File: config.mk
export PLATFORM = asap7
export DESIGN_NAME = uart_tx_arbiter
export DESIGN_NICKNAME = d
export VERILOG_FILES = /design/src/rtl/uart_tx_arbiter.sv
export SDC_FILE = /design/constraint.sdc
export NUM_CORES = 1
export LEC_CHECK = 0
export BUFFER_PORTS_ARGS = -buffer_cell BUFx2_ASAP7_75t_R
export CAP_MARGIN = 25
export CELL_PAD_IN_SITES_DETAIL_PLACEMENT = 1
export CELL_PAD_IN_SITES_GLOBAL_PLACEMENT = 2
export CORE_MARGIN = 3
export CORE_UTILIZATION = 36
export CORNER = BC
export DETAILED_ROUTE_END_ITERATION = 16
export GPL_TIMING_DRIVEN = 1
export PLACE_DENSITY = 0.94
export SKIP_CTS_REPAIR_TIMING = 1
export SYNTH_ARGS = -nofsm -noshare
export SYNTH_HDL_FRONTEND = slang
export SYNTH_SLANG_ARGS = --single-unit
File: constraint.sdc
# times in ps, capacitances in fF
create_clock -name g_clk -period 330 [get_ports g_clk]
set_clock_uncertainty 5 [all_clocks]
set_input_delay 66 -clock g_clk [delete_from_list [all_inputs] [get_ports g_clk]]
set_output_delay 66 -clock g_clk [all_outputs]
set_load 1 [all_outputs]
File: src/rtl/uart_tx_arbiter.sv
// uart_tx_arbiter: round-robin, packet-locking arbiter sharing one UART TX byte path among NREQ requesters
module uart_tx_arbiter #(
  parameter int NREQ = 2,
  parameter int MAX_BURST = 64,
  parameter int STALL_TIMEOUT = 255,
  localparam int GW = NREQ > 1 ? $clog2(NREQ) : 1,
  localparam int BW = MAX_BURST > 0 ? $clog2(MAX_BURST + 1) : 1,
  localparam int SW = STALL_TIMEOUT > 0 ? $clog2(STALL_TIMEOUT + 1) : 1
) (
  input  logic              g_clk,
  input  logic              g_reset,
  output logic              g_clk_req,
  input  logic [NREQ-1:0]   req_valid,
  input  logic [8*NREQ-1:0] req_data,
  input  logic [NREQ-1:0]   req_last,
  output logic [NREQ-1:0]   req_ready,
  output logic              tx_valid,
  output logic [7:0]        tx_data,
  input  logic              tx_ready,
  output logic [GW-1:0]     grant_id,
  output logic              busy
);
  typedef enum logic {IDLE, LOCKED} state_t;
  state_t r_state;
  logic [GW-1:0] r_grant;
  logic [GW-1:0] r_rr_ptr;
  logic [BW-1:0] r_burst;
  logic [SW-1:0] r_stall;
  logic w_own_valid;
  logic w_hs;
  logic w_burst_end;
  logic w_stall_end;
  logic w_release;
  logic [GW-1:0] w_winner;
  assign busy = r_state == LOCKED;
  assign grant_id = r_grant;
  assign g_clk_req = |req_valid | busy;
  assign w_own_valid = req_valid[r_grant];
  assign tx_valid = busy & w_own_valid;
  assign tx_data = busy ? req_data[8*r_grant +: 8] : 8'h00;
  assign req_ready = busy ? ({{(NREQ-1){1'b0}}, tx_ready} << r_grant) : '0;
  assign w_hs = tx_valid & tx_ready;
  assign w_burst_end = MAX_BURST != 0 && 32'(r_burst) + 1 == MAX_BURST;
  assign w_stall_end = STALL_TIMEOUT != 0 && !w_own_valid && 32'(r_stall) == STALL_TIMEOUT - 1;
  assign w_release = busy & ((w_hs & (req_last[r_grant] | w_burst_end)) | w_stall_end);
  // scan downward so the requester closest after rr_ptr overrides the rest
  always_comb begin
    w_winner = '0;
    for (int k = NREQ; k >= 1; k--)
      if (req_valid[(32'(r_rr_ptr) + k) % NREQ]) w_winner = GW'((32'(r_rr_ptr) + k) % NREQ);
  end
  always_ff @(posedge g_clk or posedge g_reset) begin
    if (g_reset) begin
      r_state <= IDLE;
      r_rr_ptr <= GW'(NREQ - 1);
      r_grant <= '0;
      r_burst <= '0;
      r_stall <= '0;
    end else if (!busy) begin
      if (|req_valid) begin
        r_state <= LOCKED;
        r_grant <= w_winner;
        r_burst <= '0;
        r_stall <= '0;
      end
    end else begin
      r_burst <= r_burst + BW'(w_hs);
      r_stall <= w_own_valid ? '0 : r_stall + SW'(1);
      if (w_release) begin
        r_state <= IDLE;
        r_rr_ptr <= r_grant;
      end
    end
  end
endmodule

==> results.md, run 1 <==
- Starting Density: 37.8%
- Ports: 37
- First-pass iteration count of the detailed router: 4
- Residual DRC count: 0
- Slew HR: between 60% and 70%
- Placed insts: 258
- Starting DRT DRC Count: 67
- DIE HEIGHT: 13.3 um
- Critical path, cell by cell: AND2x2 -> AO21x1 -> AND2x2 -> BUFx2
- Synth top area cells: DFFASRHQNx1, AO21x1, AND2x2
- Critical Path Source: grant_id
- Hold_ws: 38.3 ps
- CP endpoint kind: output port
- Post-synthesis cell count: 160
- Port bufs: 36
- Largest area contributor in the netlist: DFFASRHQNx1
- Top delay family on crit path: flip-flops
- Critical path type: flop to output port
- Comb pwr share: 60.4%
- RSZ-0062 raised after global routing: no
- Switching share of power: between 40% and 50%
- First-pass GRT wire length: 783 um
- Static Leak: about 0.012 uW
- Fillers: ~390
- Final setup margin: 67.3 ps
- Synth cell types: 26
- Sequential fraction of design power: 30.4%
- Yosys warning count: 1
- Worst skew pair latency: 33 ps
- Post-synth ARST share: 100%
- DRT antenna net count: 0
- Internal: 229 uW
- Die W: 13.3 um
- Pwr Density: 17100 nW/um2
- Overall routing resource usage: 3.37%
- Buf/Inv on CP: 1
- Hold crit path type: flop to flop
- CP required: 259 ps
- H-tree depth: 1
- Post-synth top area share: 35.3%
- Clock Power Share: roughly 9.1%
- Die ar.: 178 um2
- Via density per instance: 6.15
- Max-cap viol count: 0
- Syn Area/Cell: 0.121 um2
- Number of global-route vias before repair: 1460
- Fin nets: 234
- Critical Path AT: 192 ps
- Hold Path Origin: r_stall[7]
- Final Max Slew Viols: 0
- Dominant synthesized flop cell: DFFASRHQNx1
- Largest net degree at the start of global routing: 19
- Status: finished, final reports clean
- Non-Filler Instances: 261
- DRT Wirelength: roughly 510 um
- Root buf cell: BUFx2
- Crit start category: flop
- Critical Path Max Stage Delay: around 59 ps
- Most Frequent Cell on Critical Path: AND2x2
- Worst r2r src: busy
- Grt ovf: 0
- Maximum VDD drop: around 3000 uV
- Pre-CTS setup slack: ~85 ps
- Commonest cells post-synth: AO21x1, AND2x2, INVx1
- Final GP Congestion: 0.539
- Cell with the most instances after synthesis: AO21x1
- M2 WL: 200 um
- Fin crit period: 263 ps
- CORE AREA: 51.2 um2
- N_diodes: 0
- Post-detail-place hpwl: 410 um
- Worst-margin pin slew: 115 ps
- Maximum clock path buffer count: 2
- Synthesized area: 19.3 um2
- M4 Routed Length: 39 um
- Slowest stage cell, crit path: DFFASRHQNx1
- Reg2reg path depth: 4
- TritonCTS buffer count: 3
- Final setup violation count: 0
- Max Fclk: 3.81 GHz
- Synth Register Bits: 18
- Worst path depth: 4
- Num rows: 26
- Crit share post-route: 79.6%
- Fraction of layout cells with a size suffix above 1: 34.0%
- Clock slew at reported path FFs: about 22 ps
- M3 Routed Length: 233 um
- Final Hold Vio Count: 0
- Worst-path fanout max: 11
- Post-synthesis sequential area ratio: 35.3%
- CTS sink count: 18
- Hold depth: 1
- Drt wl/cell: 1.95 um
- Vias: 1604
- P_sw: 179 uW
- CTS tree: done
- Final TNS setup: 0 ps
- Area Growth Syn to Fin: 23.8%
[cell type report]
cell class              count  area, um2  share of cell area (%)
repair buffers             38       2.80                    11.7
flip-flops and latches     18       6.82                    28.5
clock buffers               3      0.219                   0.914
multi-input cells         111       10.8                    45.3
tie cells                  18      0.787                    3.29
inverters                  21      0.948                    3.96
well taps                  52       1.52                    6.34
[routing by layer]
layer | up-vias | part of all wire, % | GRT usage (%)
M4 | 29 | 7.7 | 1.33
M2 | 858 | 39 | 7.28
M1 | 640 | - | -
M7 | - | 0 | 0
M6 | 0 | 0 | 0
M5 | 0 | 6.5 | 1.24
M3 | 77 | 46 | 6.53
[final timing paths]
path	to	slack (ps)
worst min-delay path	r_stall[7]	38
min in group asynchronous	r_stall[3]	52
max in group asynchronous	r_rr_ptr	222
worst max-delay path	tx_valid	67
worst min register to register	r_stall[7]	38
worst max register to register	r_burst[3]	139
[stage by stage]
stage,instance area (um2),util (%),power [uW]
final,23.9,46.8,408
after global routing,23.9,46.8,427
after CTS,23.9,46.8,412
after detailed placement,23.7,46.3,376
after global placement,23.7,46.3,374
after floorplan,20.1,-,321
[cell families (layout without fill, tap and decap cells)]
kind of cell,Yosys count,after routing,synth area share (%)
AOI/OAI and AO/OA,42,42,22.9
buffers and inverters,30,62,8.38
DFF,18,18,35.3
other,1,18,0.226
and+or+nand+nor,69,69,33.1
[power groups by stage]
stage          clock network, uW  registers (uW)  logic, uW
2_1_floorplan                  0             115        206
3_3_place_gp                   0             126        248
3_5_place_dp                   0             127        249
4_1_cts                     37.7             124        250
5_1_grt                     40.3             127        260
6_report                    37.3             124        247
[worst register-to-register path, stage delays in order, from the launching register on]
cell and delay (ps):
DFFASRHQNx1 65, INVx2 33, AND2x2 31, AND5x1 32, AO21x1 13
[state kept, by name (all words and copies together) (netlist names)]
signal	count
busy	1
r_stall	8
r_burst	7
r_rr_ptr	1
grant_id	1
[layout by cell type, fill, tap and decap left out, types with 3 or more instances in the layout]
master / netlist / routed
AO32x1: 3 / 3
DFFASRHQNx1: 18 / 18
OR5x1: 3 / 3
INVx1: 19 / 19
AND3x1: 6 / 6
BUFx2: 8 / 39
AND5x1: 4 / 4
NAND2x1: 6 / 6
OR3x1: 7 / 7
AND4x1: 3 / 3
OR4x1: 8 / 8
AND2x2: 21 / 21
TIEHIx1: 1 / 18
AO21x1: 25 / 25
OAI21x1: 3 / 3
NOR2x1: 9 / 9
Note: power is estimated with default switching activity, not from simulation.
==> run 2: changes to the inputs <==
CORE_UTILIZATION = 30   (was 36)
PLACE_DENSITY = 0.85   (was 0.94)
clock period = 220 ps   (was 330 ps; I/O delays follow)
==> results.md, run 2 (same netlist as run 1, synthesis figures left out) <==
- DRT antenna net count: 0 (unchanged)
- Worst-margin pin slew: 72.1 ps (-43.1 ps)
- Most Frequent Cell on Critical Path: AND2x2
- DIE HEIGHT: 14.0 um (+5.2%)
- Most common cell after layout, fill and taps aside: BUFx2
- Internal: 387 uW (+69%)
- Die ar.: 197 um2 (+11%)
- Grt ovf: 0 (unchanged)
- Static Leak: 0.0126 uW (+6.9%)
- Final GP Congestion: 0.524 (-2.9%)
- Fraction of layout cells with a size suffix above 1: 36.9% (+2.9 points)
- Slowest stage cell, crit path: DFFASRHQNx1
- Crit start category: flop
- Largest register FFs: 8 (unchanged)
- Port bufs: 36 (unchanged)
- H-tree depth: 1 (unchanged)
- Root buf cell: BUFx2
- Residual DRC count: 0 (unchanged)
- Post-detail-place hpwl: 410 um (about the same)
- Max Fclk: 4.55 GHz
- Biggest regs: r_stall x8, r_burst x7
- Area Growth Syn to Fin: 29.1%
- Critical Path AT: 171 ps (-21 ps)
- RSZ-0062 raised after global routing: yes
- Maximum clock path buffer count: 2 (unchanged)
- CP required: 171 ps (-88 ps)
- Via density per instance: 5.97 (-2.8%)
- TritonCTS buffer count: 3 (unchanged)
- Starting Density: 32.0% (-5.8 points)
- CP endpoint kind: output port
- Largest Register: r_stall
- Status: finished, final reports clean
- Switching share of power: 41.9% (-2.1 points)
- First-pass GRT wire length: 805 um (+2.8%)
- Most frequent cells in the layout: BUFx2, AO21x1, AND2x2
- Final TNS setup: 0 ps (unchanged)
- Largest net degree at the start of global routing: 17 (-2)
- Fin nets: 241 (+3.0%)
- Overall routing resource usage: 3.16% (-0.21 points)
- CORE AREA: 60.4 um2 (+18%)
- N_diodes: 0 (unchanged)
- Placed insts: 267 (+3.5%)
- Fin crit period: 220 ps
- Final Hold Vio Count: 0 (unchanged)
- Sequential fraction of design power: 26.2% (-4.2 points)
- Pwr Density: 26700 nW/um2 (+57%)
- Worst-path fanout max: 10 (-1)
- Crit share post-route: 100%
- Drt wl/cell: 1.90 um (-2.5%)
- CTS sink count: 18 (unchanged)
- Worst skew pair latency: 34 ps (about the same)
- Critical path type: flop to output port
- Hold crit path type: primary input to async pin
- Hold_ws: 16.0 ps (-22.3 ps)
- Maximum VDD drop: 4650 uV (+53%)
- DRT Wirelength: 518 um (+2.0%)
- Clock slew at reported path FFs: 25 ps (+3 ps)
- Final non-filler cell area: 24.9 um2 (+4.2%)
- Slew HR: 77.5% (+13 points)
- Placed instance area: 24.3 um2 (+2.3%)
- Final Max Slew Viols: 0 (unchanged)
- Number of global-route vias before repair: 1578 (+8.1%)
- Final setup violation count: 0 (unchanged)
- Max-cap viol count: 0 (unchanged)
- Num rows: 28 (+7.7%)
- Non-Filler Instances: 273 (+4.6%)
- P_sw: 279 uW (+56%)
- Die W: 14.0 um (+5.2%)
- Ports: 37 (unchanged)
- Clock Power Share: 12.1% (+3.0 points)
- Critical path, cell by cell: BUFx6f -> AND2x2 -> AO21x1 -> AND2x2 -> BUFx2
- Vias: 1631 (+1.7%)
- First-pass iteration count of the detailed router: 2 (-2)
- Critical Path Max Stage Delay: 56 ps (-3 ps)
- Comb pwr share: 61.7% (+1.3 points)
- Starting DRT DRC Count: 23 (-66%)
- CTS tree: done
- Reg2reg setup slack: 25 ps (-114 ps)
## run 2: cell count changes in the layout (fill, tap and decap cells not counted)
cell / change
BUFx3: +5
AO21x1: -1
AO21x2: +1
BUFx4f: +1
BUFx6f: +1
BUFx8: +1
## run 2: power by group through the flow
stage | registers, uW | logic, uW | clock network [uW]
floorplan | 173 | 308 | 0
global placement | 177 | 399 | 0
detailed placement | 177 | 400 | 0
CTS | 173 | 401 | 82.4
global route | 177 | 433 | 84.6
finish | 174 | 411 | 80.4
## run 2: worst paths after layout
check                             startpoint    endpoint  cells after the start
max in group asynchronous            g_reset  r_stall[6]                      3
worst max-delay path                grant_id  tx_data[3]                      5
worst min-delay path                 g_reset  r_burst[3]                      2
worst max register to register      grant_id  r_stall[5]                      6
min in group g_clk              req_valid[0]    grant_id                      3
worst min register to register    r_stall[7]  r_stall[7]                      1
## run 2: layout make-up
cell class                 count  area (um2)
clock buffer                   4       0.394
fill                         433        35.5
inverter                      21       0.948
multi-input combinational    111        10.8
sequential                    18        6.82
tap                           56        1.63
tie                           18       0.787
timing repair buffer          45        3.50
## run 2: worst max-delay path: cells and delay by family, from the launching register on
family	cells	cell delay, ps
AND/OR/NAND/NOR	2	29
flip-flops	1	56
AO/OA/AOI/OAI	1	15
buffers and inverters	2	36
## run 2: layer usage
metal | up-vias | routed length [um] | global-route usage (%) | part of all wire (%)
M1 | 655 | - | - | -
M2 | 864 | 184 | 6.28 | 36
M3 | 78 | 241 | 5.84 | 47
M4 | 34 | 29 | 1.05 | 5.6
M5 | 0 | 62 | 2.35 | 12
M6 | 0 | 0 | 0 | 0
M7 | - | 0 | 0 | 0
## run 2: stage by stage
| step | power (uW) | utilization (%) | setup slack [ps] |
|---|---|---|---|
| after floorplan | 481 | - | 36.0 |
| after global placement | 575 | 40.2 | 30.0 |
| after detailed placement | 577 | 40.2 | 29.1 |
| after global routing | 696 | 41.3 | -5.25 |
| after CTS | 657 | 40.8 | -7.44 |
| final | 666 | 41.3 | 0.0977 |
==> run 3: changes to the inputs <==
CORE_MARGIN = 1   (was 3)
==> results.md, run 3 (same netlist as run 1, synthesis figures left out) <==
- Die W: 10.0 um (-29%)
- Die ar.: 100 um2 (-49%)
- Status: finished, violations left
- First-pass iteration count of the detailed router: 2 (unchanged)
- Final setup violation count: 9 (+9)
- Ports: 37 (unchanged)
- Hold_ws: 17.9 ps (+1.94 ps)
- Final Max Slew Viols: 0 (unchanged)
- Static Leak: 0.0133 uW (+5.3%)
- Most frequent cells in the layout: BUFx2, AO21x1, INVx1
- Max Fclk: 4.43 GHz (-2.7%)
- Crit share post-route: 103% (+2.7 points)
- Max-cap viol count: 0 (unchanged)
- Most common cell after layout, fill and taps aside: BUFx2
- CTS tree: done
- Maximum VDD drop: 4120 uV (-11%)
- Crit start category: flop
- M2 WL: 175 um (-4.9%)
- Worst-path fanout max: 5 (-5)
- M4 Routed Length: 22 um (-24%)
- Failing checks: setup timing
- Worst skew pair latency: 35 ps (about the same)
- Vias: 1680 (+3.0%)
- CP required: 171 ps (about the same)
- Final GP Congestion: 0.537 (+2.5%)
- Number of global-route vias before repair: 1596 (+1.1%)
- Reg2reg path depth: 7 (+1)
- Port bufs: 36 (unchanged)
- Most Frequent Cell on Critical Path: BUFx3
- H-tree depth: 1 (unchanged)
- Fin crit period: 226 ps (+6.05 ps)
- RSZ-0062 raised after global routing: yes
- Biggest regs: r_stall x8, r_burst x7
- Overall routing resource usage: 5.41% (+2.2 points)
- Critical path, cell by cell: BUFx3 -> AND2x4 -> AO21x1 -> AND2x2 -> BUFx3
- Starting Density: 30.9% (-1.1 points)
- M3 Routed Length: 224 um (-7.1%)
- Slowest stage cell, crit path: DFFASRHQNx1
- RR Endpoint: r_rr_ptr
- DIE HEIGHT: 10.0 um (-29%)
- Clock slew at reported path FFs: 26 ps (about the same)
- Worst r2r src: grant_id
- Highest routed layer: M5
- Largest Register: r_stall
- Largest net degree at the start of global routing: 17 (unchanged)
- DRT Wirelength: 452 um (-13%)
- Starting DRT DRC Count: 37 (+61%)
- Num rows: 29 (+3.6%)
- Grt ovf: 0 (unchanged)
- CTS sink count: 18 (unchanged)
- Final Hold Vio Count: 0 (unchanged)
- Drt wl/cell: 1.61 um (-15%)
- DRT antenna net count: 0 (unchanged)
- Root buf cell: BUFx2
- Largest register FFs: 8 (unchanged)
- Critical path type: flop to output port
- Critical Path Max Stage Delay: 58 ps (+2 ps)
- Residual DRC count: 0 (unchanged)
- Non-Filler Instances: 280 (+2.6%)
- Final setup margin: -5.95 ps (-6.05 ps)
- Via density per instance: 6.00 (+0.43%)
- Slew HR: 74.5% (-3.0 points)
- Hold crit path type: primary input to async pin
- Pwr Density: 27100 nW/um2 (+1.6%)
- Maximum clock path buffer count: 2 (unchanged)
- Critical Path AT: 177 ps (+6 ps)
- Placed insts: 269 (+0.75%)
- Fin nets: 246 (+2.1%)
- Reg2reg setup slack: 16 ps (-9 ps)
- Post-detail-place hpwl: 336 um (-18%)
- Fraction of layout cells with a size suffix above 1: 37.8% (+0.97 points)
- Area Growth Syn to Fin: 32.6%
- Worst-margin pin slew: 81.7 ps (+9.62 ps)
- First-pass GRT wire length: 706 um (-12%)
- CP endpoint kind: output port
- N_diodes: 0 (unchanged)
- TritonCTS buffer count: 3 (unchanged)
- CORE AREA: 62.6 um2 (+3.6%)
-- run 3: cell type report --
| cell class | instances | area [um2] |
|---|---|---|
| clock buffer | 4 | 0.394 |
| fill | 445 | 37.0 |
| inverter | 21 | 0.948 |
| multi-input combinational | 111 | 11.1 |
| sequential | 18 | 6.82 |
| tap | 58 | 1.69 |
| tie | 18 | 0.787 |
| timing repair buffer | 50 | 3.91 |
-- run 3: layer usage --
metal / track usage (%) / vias to the layer above
M6: 0 / 0
M5: 2.68 / 0
M7: 0 / -
M1: - / 665
M2: 11.9 / 921
M4: 1.27 / 31
M3: 10.6 / 63
-- run 3: per-stage QoR --
stage / area, um2 / TNS (ps) / util, % / power, uW / setup slack (ps)
3_5_place_dp: 24.3 / 0 / 38.9 / 570 / 29.1
5_1_grt: 25.6 / -68.5 / 40.9 / 723 / -10.3
3_3_place_gp: 24.3 / 0 / 38.9 / 568 / 30.1
2_1_floorplan: 20.1 / 0 / - / 481 / 36.0
6_report: 25.6 / -20.3 / 40.9 / 695 / -5.95
4_1_cts: 24.7 / -104 / 39.5 / 649 / -12.8
-- run 3: where the power goes --
group	switching (uW)	internal [uW]	leakage [uW]
clock network	41.7	38.9	0.000283
registers	39.2	136	0.00192
logic	204	236	0.0111
total	285	410	0.0133
-- run 3: worst max-delay path, delay by kind of cell (launching register included) --
kind / cells / cell delay, ps
AOI/OAI and AO/OA: 1 / 18
buffers and inverters: 2 / 35
DFF: 1 / 58
and+or+nand+nor: 2 / 30
-- run 3: worst max-delay path by stage --
stage | from | end | slack [ps] | depth (start not counted)
3_3_place_gp | grant_id | tx_data[6] | 30 | 5
5_1_grt | grant_id | tx_valid | -10 | 5
3_5_place_dp | grant_id | tx_data[1] | 29 | 5
6_report | grant_id | tx_valid | -6 | 5
4_1_cts | grant_id | tx_data[6] | -13 | 5
2_1_floorplan | grant_id | tx_valid | 36 | 4
